## config.mk

```make
export PLATFORM = ihp-sg13g2
export DESIGN_NAME = vga_frame_arbiter
export DESIGN_NICKNAME = d
export VERILOG_FILES = /design/src/rtl/vga_frame_arbiter.sv
export SDC_FILE = /design/constraint.sdc
export NUM_CORES = 1
export LEC_CHECK = 0
export BUFFER_PORTS_ARGS = -buffer_cell sg13g2_buf_2
export CAP_MARGIN = 20
export CORE_ASPECT_RATIO = 0.75
export CORE_MARGIN = 20
export CORE_UTILIZATION = 30
export CTS_BUF_LIST = sg13g2_buf_16
export CTS_CLUSTER_DIAMETER = 100
export DETAILED_ROUTE_END_ITERATION = 8
export PLACE_DENSITY_LB_ADDON = 0.15
export SYNTH_ARGS = -nofsm -noshare
export SYNTH_HDL_FRONTEND = slang
export SYNTH_SLANG_ARGS = --single-unit
```

## constraint.sdc

```tcl
create_clock -name clk -period 1.5 [get_ports clk]
set_input_delay 0.225 -clock clk [delete_from_list [all_inputs] [get_ports clk]]
set_output_delay 0.225 -clock clk [all_outputs]
set_load 0.05 [all_outputs]
```

## src/rtl/vga_frame_arbiter.sv

```systemverilog
// vga_frame_arbiter
// Arbitrates the single SDRAM burst command port between the camera write
// path and the VGA read path, generates burst start addresses and manages a
// ping-pong frame store so the display only ever reads a completed frame.
//
// Ports:
//   clk, rst_n          clock, synchronous active-high reset (asserted = 1)
//   init_done           SDRAM initialised; no command is issued while 0
//   wr_req              camera FIFO holds at least one burst
//   wr_frame_start      camera vsync pulse
//   rd_req              VGA FIFO refill request (level)
//   rd_frame_start      VGA vsync pulse
//   cmd_valid/cmd_write/cmd_bank/cmd_addr/cmd_len   burst command
//   cmd_ack             command accepted
//   cmd_done            burst data phase finished (pulse)
//   wbuf, rbuf          buffer currently written / read
//   busy                arbiter not idle
module vga_frame_arbiter #(
   parameter int unsigned BURST_LEN   = 256,
   parameter int unsigned FRAME_WORDS = 307200,
   parameter int unsigned ADDR_W      = 22
) (
   input  logic              clk,
   input  logic              rst_n,
   input  logic              init_done,
   input  logic              wr_req,
   input  logic              wr_frame_start,
   input  logic              rd_req,
   input  logic              rd_frame_start,
   output logic              cmd_valid,
   output logic              cmd_write,
   output logic [1:0]        cmd_bank,
   output logic [ADDR_W-1:0] cmd_addr,
   output logic [8:0]        cmd_len,
   input  logic              cmd_ack,
   input  logic              cmd_done,
   output logic              wbuf,
   output logic              rbuf,
   output logic              busy
);

   localparam logic [1:0] IDLE  = 2'd0;
   localparam logic [1:0] ISSUE = 2'd1;
   localparam logic [1:0] WAIT  = 2'd2;

   localparam logic [ADDR_W-1:0] BURST_STEP = ADDR_W'(BURST_LEN);
   localparam logic [ADDR_W-1:0] FRAME_END  = ADDR_W'(FRAME_WORDS);

   logic [1:0]        state;
   logic              last_grant;  // 1 = last grant was a write
   logic [ADDR_W-1:0] wr_ptr, rd_ptr;
   logic              wr_full, done_buf, done_valid, wr_pend, rd_pend;

   logic [ADDR_W-1:0] wr_ptr_n, rd_ptr_n;
   logic              wr_full_n, done_buf_n, done_valid_n, wr_pend_n, rd_pend_n;
   logic              wbuf_n, rbuf_n;
   logic              done_evt, apply_wr, apply_rd, wr_grantable, start, grant_w;

   assign cmd_len = 9'(BURST_LEN);
   assign busy    = (state != IDLE);

   always_comb begin
      done_evt = (state == WAIT) && cmd_done;
      // Frame starts act at once in IDLE; otherwise they wait for the burst end.
      apply_rd = ((state == IDLE) && rd_frame_start) ||
                 (done_evt && (rd_pend || rd_frame_start));
      apply_wr = ((state == IDLE) && wr_frame_start) ||
                 (done_evt && (wr_pend || wr_frame_start));

      wr_pend_n = 1'b0;
      rd_pend_n = 1'b0;
      if ((state != IDLE) && !done_evt) begin
         wr_pend_n = wr_pend || wr_frame_start;
         rd_pend_n = rd_pend || rd_frame_start;
      end

      wr_ptr_n     = wr_ptr;
      rd_ptr_n     = rd_ptr;
      wr_full_n    = wr_full;
      done_buf_n   = done_buf;
      done_valid_n = done_valid;
      wbuf_n       = wbuf;
      rbuf_n       = rbuf;

      // Pointer advance; dropped when the same side's frame restarts.
      if (done_evt && cmd_write && !apply_wr) begin
         wr_ptr_n = wr_ptr + BURST_STEP;
         if (wr_ptr_n == FRAME_END) begin
            wr_full_n    = 1'b1;
            done_buf_n   = wbuf;
            done_valid_n = 1'b1;
         end
      end
      if (done_evt && !cmd_write && !apply_rd) begin
         rd_ptr_n = rd_ptr + BURST_STEP;
         if (rd_ptr_n == FRAME_END) begin
            rd_ptr_n = '0;
         end
      end

      // Read side first so a completed write frame never lands on rbuf.
      if (apply_rd) begin
         rd_ptr_n = '0;
         if (done_valid_n) begin
            rbuf_n = done_buf_n;
         end
      end
      if (apply_wr) begin
         wr_ptr_n  = '0;
         wr_full_n = 1'b0;
         if (wr_full) begin
            wbuf_n = ~rbuf_n;
         end
      end

      wr_grantable = wr_req && !wr_full_n;
      start        = (state == IDLE) && init_done && (wr_grantable || rd_req);
      grant_w      = wr_grantable && (!rd_req || !last_grant);
   end

   always_ff @(posedge clk) begin
      if (rst_n) begin
         state      <= IDLE;
         last_grant <= 1'b1;
         wr_ptr     <= '0;
         rd_ptr     <= '0;
         wr_full    <= 1'b0;
         done_buf   <= 1'b0;
         done_valid <= 1'b0;
         wr_pend    <= 1'b0;
         rd_pend    <= 1'b0;
         wbuf       <= 1'b0;
         rbuf       <= 1'b0;
         cmd_valid  <= 1'b0;
         cmd_write  <= 1'b0;
         cmd_bank   <= 2'b00;
         cmd_addr   <= '0;
      end else begin
         wr_ptr     <= wr_ptr_n;
         rd_ptr     <= rd_ptr_n;
         wr_full    <= wr_full_n;
         done_buf   <= done_buf_n;
         done_valid <= done_valid_n;
         wr_pend    <= wr_pend_n;
         rd_pend    <= rd_pend_n;
         wbuf       <= wbuf_n;
         rbuf       <= rbuf_n;
         case (state)
            IDLE: begin
               if (start) begin
                  state      <= ISSUE;
                  cmd_valid  <= 1'b1;
                  cmd_write  <= grant_w;
                  cmd_bank   <= {1'b0, grant_w ? wbuf_n : rbuf_n};
                  cmd_addr   <= grant_w ? wr_ptr_n : rd_ptr_n;
                  last_grant <= grant_w;
               end
            end
            ISSUE: begin
               if (cmd_ack) begin
                  cmd_valid <= 1'b0;
                  state     <= WAIT;
               end
            end
            WAIT: begin
               if (cmd_done) begin
                  state <= IDLE;
               end
            end
            default: state <= IDLE;
         endcase
      end
   end

endmodule

```

==> flow_summary.json, run 1 <==
{
  "vdd_drop_max_mv": 6.63,
  "avgSynthCellArea_um2": 16.3,
  "violations": "fanout limit, setup timing",
  "drtAntennaViolNets": 0,
  "io_buffers": 36,
  "cts_root_buffer": "buf_16",
  "wl_per_cell_um": 24.7,
  "drv_slew": 0,
  "drive_gt1_frac": 0.151,
  "status": "complete, but fails checks",
  "cp-start-kind": "register",
  "first_pass_iters": 4,
  "finalNetCount": 677,
  "worst_ep_required_time_ps": 1570,
  "die_w_um": 226,
  "fin_crit_ps": 1540,
  "skew_ps": 5.95,
  "hold_viol": 0,
  "setup_tns_ps": -540,
  "grt_pass1_wl_um": 25900,
  "gr-usage-all-layers": 0.0573,
  "leakage_nw": 992,
  "finalPower_mw": 5.80,
  "fmax_mhz": 648,
  "insertion_delay_ps": 220,
  "grt_pass1_vias": 3962,
  "r2r_slack_ps": -40,
  "viasPerCell": 5.41,
  "critPathBufInv": 4,
  "hp-class": "in2reg",
  "gp_congestion": 0.472,
  "clk_pin_slew_ps": 20,
  "seqCellArea_um2": 3870,
  "holdBufCountCts": 0,
  "cts_buffers": 17,
  "h-tree-depth": 4,
  "setup_violations": 22,
  "drv_fanout": 1,
  "tap_cells": 0,
  "syn_to_final_growth_pct": 31.0,
  "dr_total_vias": 3682,
  "sw_frac_of_total": 0.183,
  "slowest_stage": "or4_1",
  "cts_buffer_depth": 2,
  "combPwrFrac": 0.079,
  "io_pins": 47,
  "fin_crit_sh": 1.03,
  "n_fill_cell": 1592,
  "slowest_delay_ps": 220,
  "seq_power_share": 0.506,
  "critPathKind": "reg2reg",
  "drt-total-wl_um": 16800,
  "tightest_slew_ps": 276,
  "start_util": 0.307,
  "synth-seq-cells": 79,
  "end_kind": "register",
  "die_area_um2": 40400,
  "dr.first_iter.drc_count": 162,
  "max_slew_margin": 0.890,
  "netlist_area_um2": 7750,
  "hpwl_um": 13300,
  "yosys_warnings": 1,
  "synth_top_area_share": 0.500,
  "critPathTopFamily": "simple AND/OR/NAND/NOR gates",
  "insertedDiodeCount": 0,
  "rsz0062_at_grt": "true",
  "p_switching_mw": 1.06,
  "cp_data_arrival_time_ps": 1610,
  "core_area_um2": 25200,
  "antenna_found_initial": 0,
  "num_rows": 36,
  "layout_common_cells": "tiehi (80), dfrbpq_1 (77), buf_1 (74)",
  "intPower_mw": 4.73,
  "synth_cell_types": 35,
  "die_h_um": 179,
  "power_frac_clock": 0.415,
  "grt_overflow": 0,
  "grt_max_degree": 17,
  "cts.sinks": 79,
  "final_common_cell": "tiehi",
  "synthTopCellsByArea": "dfrbpq_1 (50%), nor2_1 (4.8%), a21oi_1 (4.0%)",
  "synth_top_cell_by_area": "dfrbpq_1",
  "drc": 0,
  "crit_chain": "or4_1, nor4_2, buf_2, nand4_1, a221oi_1, buf_4, buf_2, nor2_2, buf_4, a221oi_1",
  "power.density_nw_per_um2": 571,
  "drv_cap": 0,
  "multi_input_area_um2": 3450,
  "cp_max_fo": 8,
  "netlist_instances": 474,
  "tritoncts": "done",
  "yosysSeqAreaShare": 0.500,
  "timing.final.ws_setup_ps": -42.2,
  "synth_flop_cell": "dfrbpq_1"
}
-- power groups by stage --
| stage | combinational [mW] | clock [mW] | sequential [mW] |
|---|---|---|---|
| 3_5_place_dp | 0.423 | 0 | 2.95 |
| 3_3_place_gp | 0.423 | 0 | 2.95 |
| 2_1_floorplan | 0.230 | 0 | 3.01 |
| 5_1_grt | 0.504 | 2.54 | 2.93 |
| 6_report | 0.460 | 2.40 | 2.93 |
| 4_1_cts | 0.450 | 2.45 | 2.93 |
-- final cells by class --
class,count,area share
clock buffer,17,0.0760
clock inverter,15,0.00805
inverter,15,0.00858
multi-input combinational,333,0.340
sequential,79,0.382
tie,89,0.0637
timing repair buffer,133,0.122
-- layer usage --
metal	GRT usage	wire (um)	vias up	part of all wire
Metal1	-	-	1992	-
Metal4	0	156	0	0.0093
Metal3	0.103	8140	24	0.48
Metal2	0.129	8510	1666	0.51
Metal5	0	0	-	0
-- synth_stat cells (all sizes together) (2+ instances only) --
| master | n |
|---|---|
| xor2 | 3 |
| a21o | 9 |
| dfrbpq | 79 |
| or2 | 4 |
| inv | 15 |
| mux2 | 16 |
| and4 | 4 |
| and3 | 14 |
| buf | 45 |
| nand2 | 30 |
| and2 | 31 |
| o21ai | 30 |
| nor4 | 11 |
| nand4 | 7 |
| a21oi | 34 |
| nor2b | 5 |
| xnor2 | 16 |
| nand2b | 7 |
| nand3 | 17 |
| a221oi | 3 |
| nor2 | 52 |
| nand3b | 2 |
| nor3 | 27 |
| or3 | 5 |
| or4 | 4 |
| a22oi | 2 |
-- worst reg2reg max path: cells and delay by family (launching register included) --
family	cells	stage delay (ps)
flip-flops	1	180
AO/OA/AOI/OAI	2	280
buffers and inverters	4	460
AND/OR/NAND/NOR	4	480
-- kinds of logic (layout without fill, tap and decap cells) --
| kind of cell | count (synthesis) | after routing | share of synthesized area |
|---|---|---|---|
| AOI/OAI and AO/OA | 78 | 78 | 0.0981 |
| xor gates and xnor gates | 19 | 19 | 0.0356 |
| buffers and inverters | 60 | 180 | 0.0665 |
| DFF | 79 | 79 | 0.500 |
| muxes | 16 | 16 | 0.0375 |
| other | 2 | 89 | 0.00187 |
| and+or+nand+nor | 220 | 220 | 0.261 |
-- registers in the layout, summed over array words and instances, names as in the netlist --
register,flops
cmd_addr,22
cmd_bank,1
cmd_valid,1
cmd_write,1
done_buf,1
done_valid,1
last_grant,1
rbuf,1
rd_pend,1
rd_ptr,22
state,2
wbuf,1
wr_full,1
wr_pend,1
wr_ptr,22
-- worst paths after layout --
kind              from  depth (start not counted)     endpoint
max          wr_ptr[4]                         10  cmd_bank[0]
min              rst_n                          2   rd_ptr[19]
max reg2reg  wr_ptr[4]                         10  cmd_bank[0]
min reg2reg  wr_ptr[1]                          1    wr_ptr[1]
-- per-stage QoR --
step	utilization	hold slack [ps]	cells	instance area (um2)	setup slack, ps
floorplan	-	262	561	8380	17.3
global placement	0.360	281	643	9080	-109
detailed placement	0.360	285	643	9080	-156
CTS	0.399	172	678	10100	-79.8
global route	0.402	177	681	10100	-144
finish	0.402	199	681	10100	-42.2
-- timing repair --
action                                  in CTS  in global routing
endpoints found under the setup margin      23                 29
setup buffers                                3                  3
gates resized for setup                     14                 18
pin swaps                                   10                  6
No activity file was read; power rests on OpenSTA's default activity.
==> run 2, diff against run 1 <==
--- a/config.mk
+++ b/config.mk
@@ -14,6 +14,7 @@
 export CTS_CLUSTER_DIAMETER = 100
 export DETAILED_ROUTE_END_ITERATION = 8
 export PLACE_DENSITY_LB_ADDON = 0.15
+export SKIP_CTS_REPAIR_TIMING = 1
 export SYNTH_ARGS = -nofsm -noshare
 export SYNTH_HDL_FRONTEND = slang
 export SYNTH_SLANG_ARGS = --single-unit
==> run 2 against run 1 <==
Effect of this change:
- the run still ends with fanout limit, setup timing unresolved
- die area unchanged
- highest routed layer unchanged
- cell count unchanged
- largest power group unchanged
- worst hold slack better by 0.96 ps
- fmax down 0.42%
- sequential share of layout area up 0.30 points
- sequential power about the same
- cell area down 0.77%
- first-iteration DRC count up 1.2%
- worst setup slack worse by 6.6 ps
- critical path depth unchanged
- non-clock buffer count unchanged
==> flow_summary.json, run 2 (same netlist as run 1, synthesis figures left out) <==
{
  "seqCellArea_um2": 3870,
  "die_area_um2": 40400,
  "violations": "fanout limit, setup timing",
  "vdd_drop_max_mv": 7.00,
  "finalNetCount": 677,
  "timing.final.ws_setup_ps": -48.8,
  "clk_pin_slew_ps": 20,
  "syn_to_final_growth_pct": 30.0,
  "io_buffers": 36,
  "grt_overflow": 0,
  "placedCellCount": 643,
  "gp_congestion": 0.472,
  "hp-class": "in2reg",
  "cp-start-kind": "register",
  "insertedDiodeCount": 0,
  "drt-total-wl_um": 16700,
  "setup_violations": 23,
  "cts_root_buffer": "buf_16",
  "startpoint": "wr_ptr[4]",
  "rsz0062_at_grt": "true",
  "start_util": 0.307,
  "dr_total_vias": 3671,
  "fin_crit_sh": 1.03,
  "num_rows": 36,
  "antenna_found_initial": 0,
  "final_cells": 681,
  "cts_buffers": 17,
  "drv_slew": 0,
  "dr.first_iter.drc_count": 164,
  "io_pins": 47,
  "fin_hold_ws_ps": 200,
  "r2r_slack_ps": -50,
  "hold_viol": 0,
  "highest_layer": "Metal4",
  "gr-usage-all-layers": 0.0571,
  "power.density_nw_per_um2": 573,
  "tritoncts": "done",
  "reg_top3": "cmd_addr: 22 flops, rd_ptr: 22 flops, wr_ptr: 22 flops",
  "leakage_nw": 994,
  "drive_gt1_frac": 0.140,
  "cp_max_fo": 8,
  "r2r-end": "cmd_bank[0]",
  "cts_buffer_depth": 2,
  "grt_max_degree": 17,
  "grt_pass1_wl_um": 25800,
  "endpoint": "cmd_bank[0]",
  "viasPerCell": 5.39,
  "wl_metal4_um": 213,
  "die_h_um": 179,
  "cts.sinks": 79,
  "max_slew_margin": 0.892,
  "wl_metal2_um": 8380,
  "fmax_mhz": 646,
  "die_w_um": 226,
  "worst_ep_required_time_ps": 1570,
  "r2r.worst_path.cells": 10,
  "grt_pass1_vias": 3938,
  "fin_crit_ps": 1550,
  "wl_metal3_um": 8110,
  "h-tree-depth": 4,
  "multi_input_area_um2": 3410,
  "drtAntennaViolNets": 0,
  "final_common_cell": "tiehi",
  "status": "complete, but fails checks",
  "insertion_delay_ps": 220,
  "tap_cells": 0,
  "end_kind": "register",
  "core_area_um2": 25200,
  "skew_ps": 5.73,
  "cp_data_arrival_time_ps": 1620,
  "hpwl_um": 13300,
  "drv_cap": 0,
  "drv_fanout": 1,
  "first_pass_iters": 4,
  "n_fill_cell": 1598,
  "drc": 0,
  "reg2reg_from": "wr_ptr[4]",
  "wl_per_cell_um": 24.5,
  "whs_path_depth": 2,
  "layout_common_cells": "tiehi (80), dfrbpq_1 (77), buf_1 (74)",
  "critPathKind": "reg2reg",
  "tightest_slew_ps": 271
}
## run 2: cell count changes in the layout (fill, tap and decap cells not counted)
cell,previous run,this run
a21oi_2,10,7
a21oi_1,24,27
buf_16,19,17
nor2_1,45,49
nand2_1,29,30
buf_8,5,7
nor2_2,7,3
nand2_2,1,0
## run 2: area by class of cell
class,instances,area share
repair buffers,133,0.119
multi-input cells,333,0.339
inverters,15,0.00865
tie cells,89,0.0641
flip-flops and latches,79,0.385
clock inverters,15,0.00811
clock buffers,17,0.0766
## run 2: worst min path at each step
stage,startpoint,to,slack (ps)
floorplan,wr_ptr[2],wr_ptr[2],260
global route,rst_n,rd_ptr[19],180
detailed placement,wr_ptr[1],wr_ptr[1],290
global placement,wr_ptr[1],wr_ptr[1],280
finish,rst_n,rd_ptr[19],200
CTS,rst_n,rd_ptr[19],170
## run 2: metal layers
layer / global-route usage / vias to the layer above
Metal5: 0 / -
Metal1: - / 1991
Metal3: 0.103 / 33
Metal2: 0.128 / 1647
Metal4: 0 / 0
## run 2: through the flow
step	setup WS, ps	utilization	area, um2	power, mW	setup TNS, ps
detailed placement	-156	0.360	9080	3.38	-2970
floorplan	17.3	-	8380	3.24	0
global placement	-109	0.360	9080	3.38	-2140
global route	-155	0.399	10100	5.96	-2750
CTS	-123	0.394	9930	5.81	-1950
finish	-48.8	0.399	10100	5.77	-521
## run 2: critical path, cell delays in order (launching register included)
cell	delay (ps)
dfrbpq_2	180
or4_1	220
nor4_2	100
buf_2	110
nand4_1	120
a221oi_1	160
buf_4	180
buf_1	90
nor2_2	40
buf_4	70
a221oi_1	140
## run 2: power by group
| part | internal [mW] | switching (mW) |
|---|---|---|
| sequential | 2.91 | 0.0195 |
| combinational | 0.144 | 0.295 |
| clock | 1.66 | 0.739 |
| total | 4.72 | 1.05 |
==> run 3, diff against run 2 <==
--- a/config.mk
+++ b/config.mk
@@ -7,7 +7,6 @@
 export LEC_CHECK = 0
 export BUFFER_PORTS_ARGS = -buffer_cell sg13g2_buf_2
 export CAP_MARGIN = 20
-export CORE_ASPECT_RATIO = 0.75
 export CORE_MARGIN = 20
 export CORE_UTILIZATION = 30
 export CTS_BUF_LIST = sg13g2_buf_16
@@ -18,3 +17,4 @@
 export SYNTH_ARGS = -nofsm -noshare
 export SYNTH_HDL_FRONTEND = slang
 export SYNTH_SLANG_ARGS = --single-unit
+export TNS_END_PERCENT = 1
==> run 3 against run 2 <==
Effect of this change:
- the flow still finishes with violations (fanout limit, setup timing)
- clock power about the same
- critical path depth is 1 lower
- cell area down 0.16%
- register-to-register slack is essentially flat
- count of clock-buffer cells in the layout stayed put
- cell count did not move
- sequential cell count unchanged
- via count decreased by 0.30%
- sequential power barely moved
- combinational power fell by 1%
- critical endpoint is now cmd_addr[21]
==> flow_summary.json, run 3 (same netlist as run 1, synthesis figures left out) <==
{
  "status": "complete, but fails checks",
  "violations": "fanout limit, setup timing",
  "viasPerCell": 5.37,
  "final_cells": 681,
  "drive_gt1_frac": 0.137,
  "drc": 0,
  "placedCellCount": 648,
  "gp_congestion": 0.478,
  "hp-class": "in2reg",
  "antenna_found_initial": 0,
  "worst_ep_required_time_ps": 1590,
  "grt_pass1_vias": 3826,
  "cp_data_arrival_time_ps": 1650,
  "postPlaceCellArea_um2": 9080,
  "fin_crit_ps": 1560,
  "wl_metal2_um": 8670,
  "grt_max_degree": 17,
  "hpwl_um": 12700,
  "cts_buffers": 17,
  "drv_fanout": 1,
  "gr-usage-all-layers": 0.0559,
  "wl_metal4_um": 86,
  "setup_violations": 24,
  "drv_slew": 0,
  "power.density_nw_per_um2": 572,
  "tightest_slew_ps": 314,
  "dr.first_iter.drc_count": 177,
  "num_rows": 41,
  "setup_tns_ps": -865,
  "r2r.worst_path.cells": 9,
  "rsz0062_at_grt": "true",
  "cts_root_buffer": "buf_16",
  "end_kind": "register",
  "cts.sinks": 79,
  "finalNetCount": 677,
  "n_fill_cell": 1580,
  "io_pins": 47,
  "cts_buffer_depth": 2,
  "die_area_um2": 40300,
  "insertedDiodeCount": 0,
  "highest_layer": "Metal4",
  "vdd_drop_max_mv": 7.00,
  "insertion_delay_ps": 220,
  "reg_top3": "cmd_addr: 22 flops, rd_ptr: 22 flops, wr_ptr: 22 flops",
  "final_util": 0.405,
  "leakage_nw": 969,
  "layout_common_cells": "tiehi (80), dfrbpq_1 (78), buf_1 (73)",
  "whs_path_depth": 3,
  "fin_hold_ws_ps": 197,
  "fin_crit_sh": 1.04,
  "wl_per_cell_um": 23.4,
  "skew_ps": 6.11,
  "first_pass_iters": 4,
  "final_common_cell": "tiehi",
  "io_buffers": 36,
  "tap_cells": 0,
  "die_w_um": 201,
  "timing.final.ws_setup_ps": -60.5,
  "cp_max_fo": 7,
  "syn_to_final_growth_pct": 29.8,
  "tritoncts": "done",
  "cp-start-kind": "register",
  "drtAntennaViolNets": 0,
  "wl_metal3_um": 7200,
  "drt-total-wl_um": 16000,
  "die_h_um": 201,
  "fmax_mhz": 641,
  "start_util": 0.312,
  "h-tree-depth": 4,
  "clk_pin_slew_ps": 20,
  "core_area_um2": 24800,
  "critPathKind": "reg2reg",
  "drv_cap": 0,
  "dr_total_vias": 3660,
  "hold_viol": 0,
  "grt_overflow": 0,
  "max_slew_margin": 0.875,
  "finalInstanceArea_um2": 10100,
  "grt_pass1_wl_um": 24600
}
==> run 3: changes by cell type in the layout (fill, tap and decap cells not counted), moves of 2 or more <==
cell     before  now
a21oi_1      27   32
a21oi_2       7    2
buf_2        48   52
buf_4         4    2
buf_8         7    5
nor2_1       49   46
nor2_2        3    6
==> run 3: where the power goes <==
part	total (mW)	switching, mW	internal (mW)
clock	2.39	0.726	1.66
sequential	2.93	0.0184	2.91
combinational	0.434	0.290	0.143
==> run 3: worst paths after layout <==
path                  start  slack, ps            to
max               wr_ptr[4]        -60  cmd_addr[21]
min          rd_frame_start        200       rd_pend
max reg2reg       wr_ptr[4]        -60  cmd_addr[21]
min reg2reg       wr_ptr[1]        290     wr_ptr[1]
==> run 3: metrics by stage <==
| stage | power (mW) | worst slack [ps] |
|---|---|---|
| 2_1_floorplan | 3.24 | 17.3 |
| 3_3_place_gp | 3.36 | -125 |
| 3_5_place_dp | 3.36 | -143 |
| 4_1_cts | 5.78 | -104 |
| 5_1_grt | 5.94 | -192 |
| 6_report | 5.75 | -60.5 |
==> run 3: per-layer routing <==
metal   global-route usage  vias to the layer above
Metal3              0.0929                       32
Metal5                   0                        -
Metal4                   0                        0
Metal2               0.135                     1635
Metal1                   -                     1993
==> run 3: cell type report <==
type / instances / area, um2 / share of cell area
tie: 89 / 646 / 0.0642
clock buffer: 17 / 771 / 0.0767
timing repair buffer: 133 / 1190 / 0.119
multi-input combinational: 333 / 3400 / 0.338
clock inverter: 15 / 81.6 / 0.00812
sequential: 79 / 3870 / 0.385
inverter: 15 / 87.1 / 0.00866
==> run 3: critical path, cell delays in order, from the launching register on <==
cell and delay, ps:
dfrbpq_1 170, or4_1 220, nor4_2 90, buf_2 110, nand4_1 130, a221oi_1 180
buf_4 180, a221oi_1 80, nand3b_1 170, a21oi_1 100
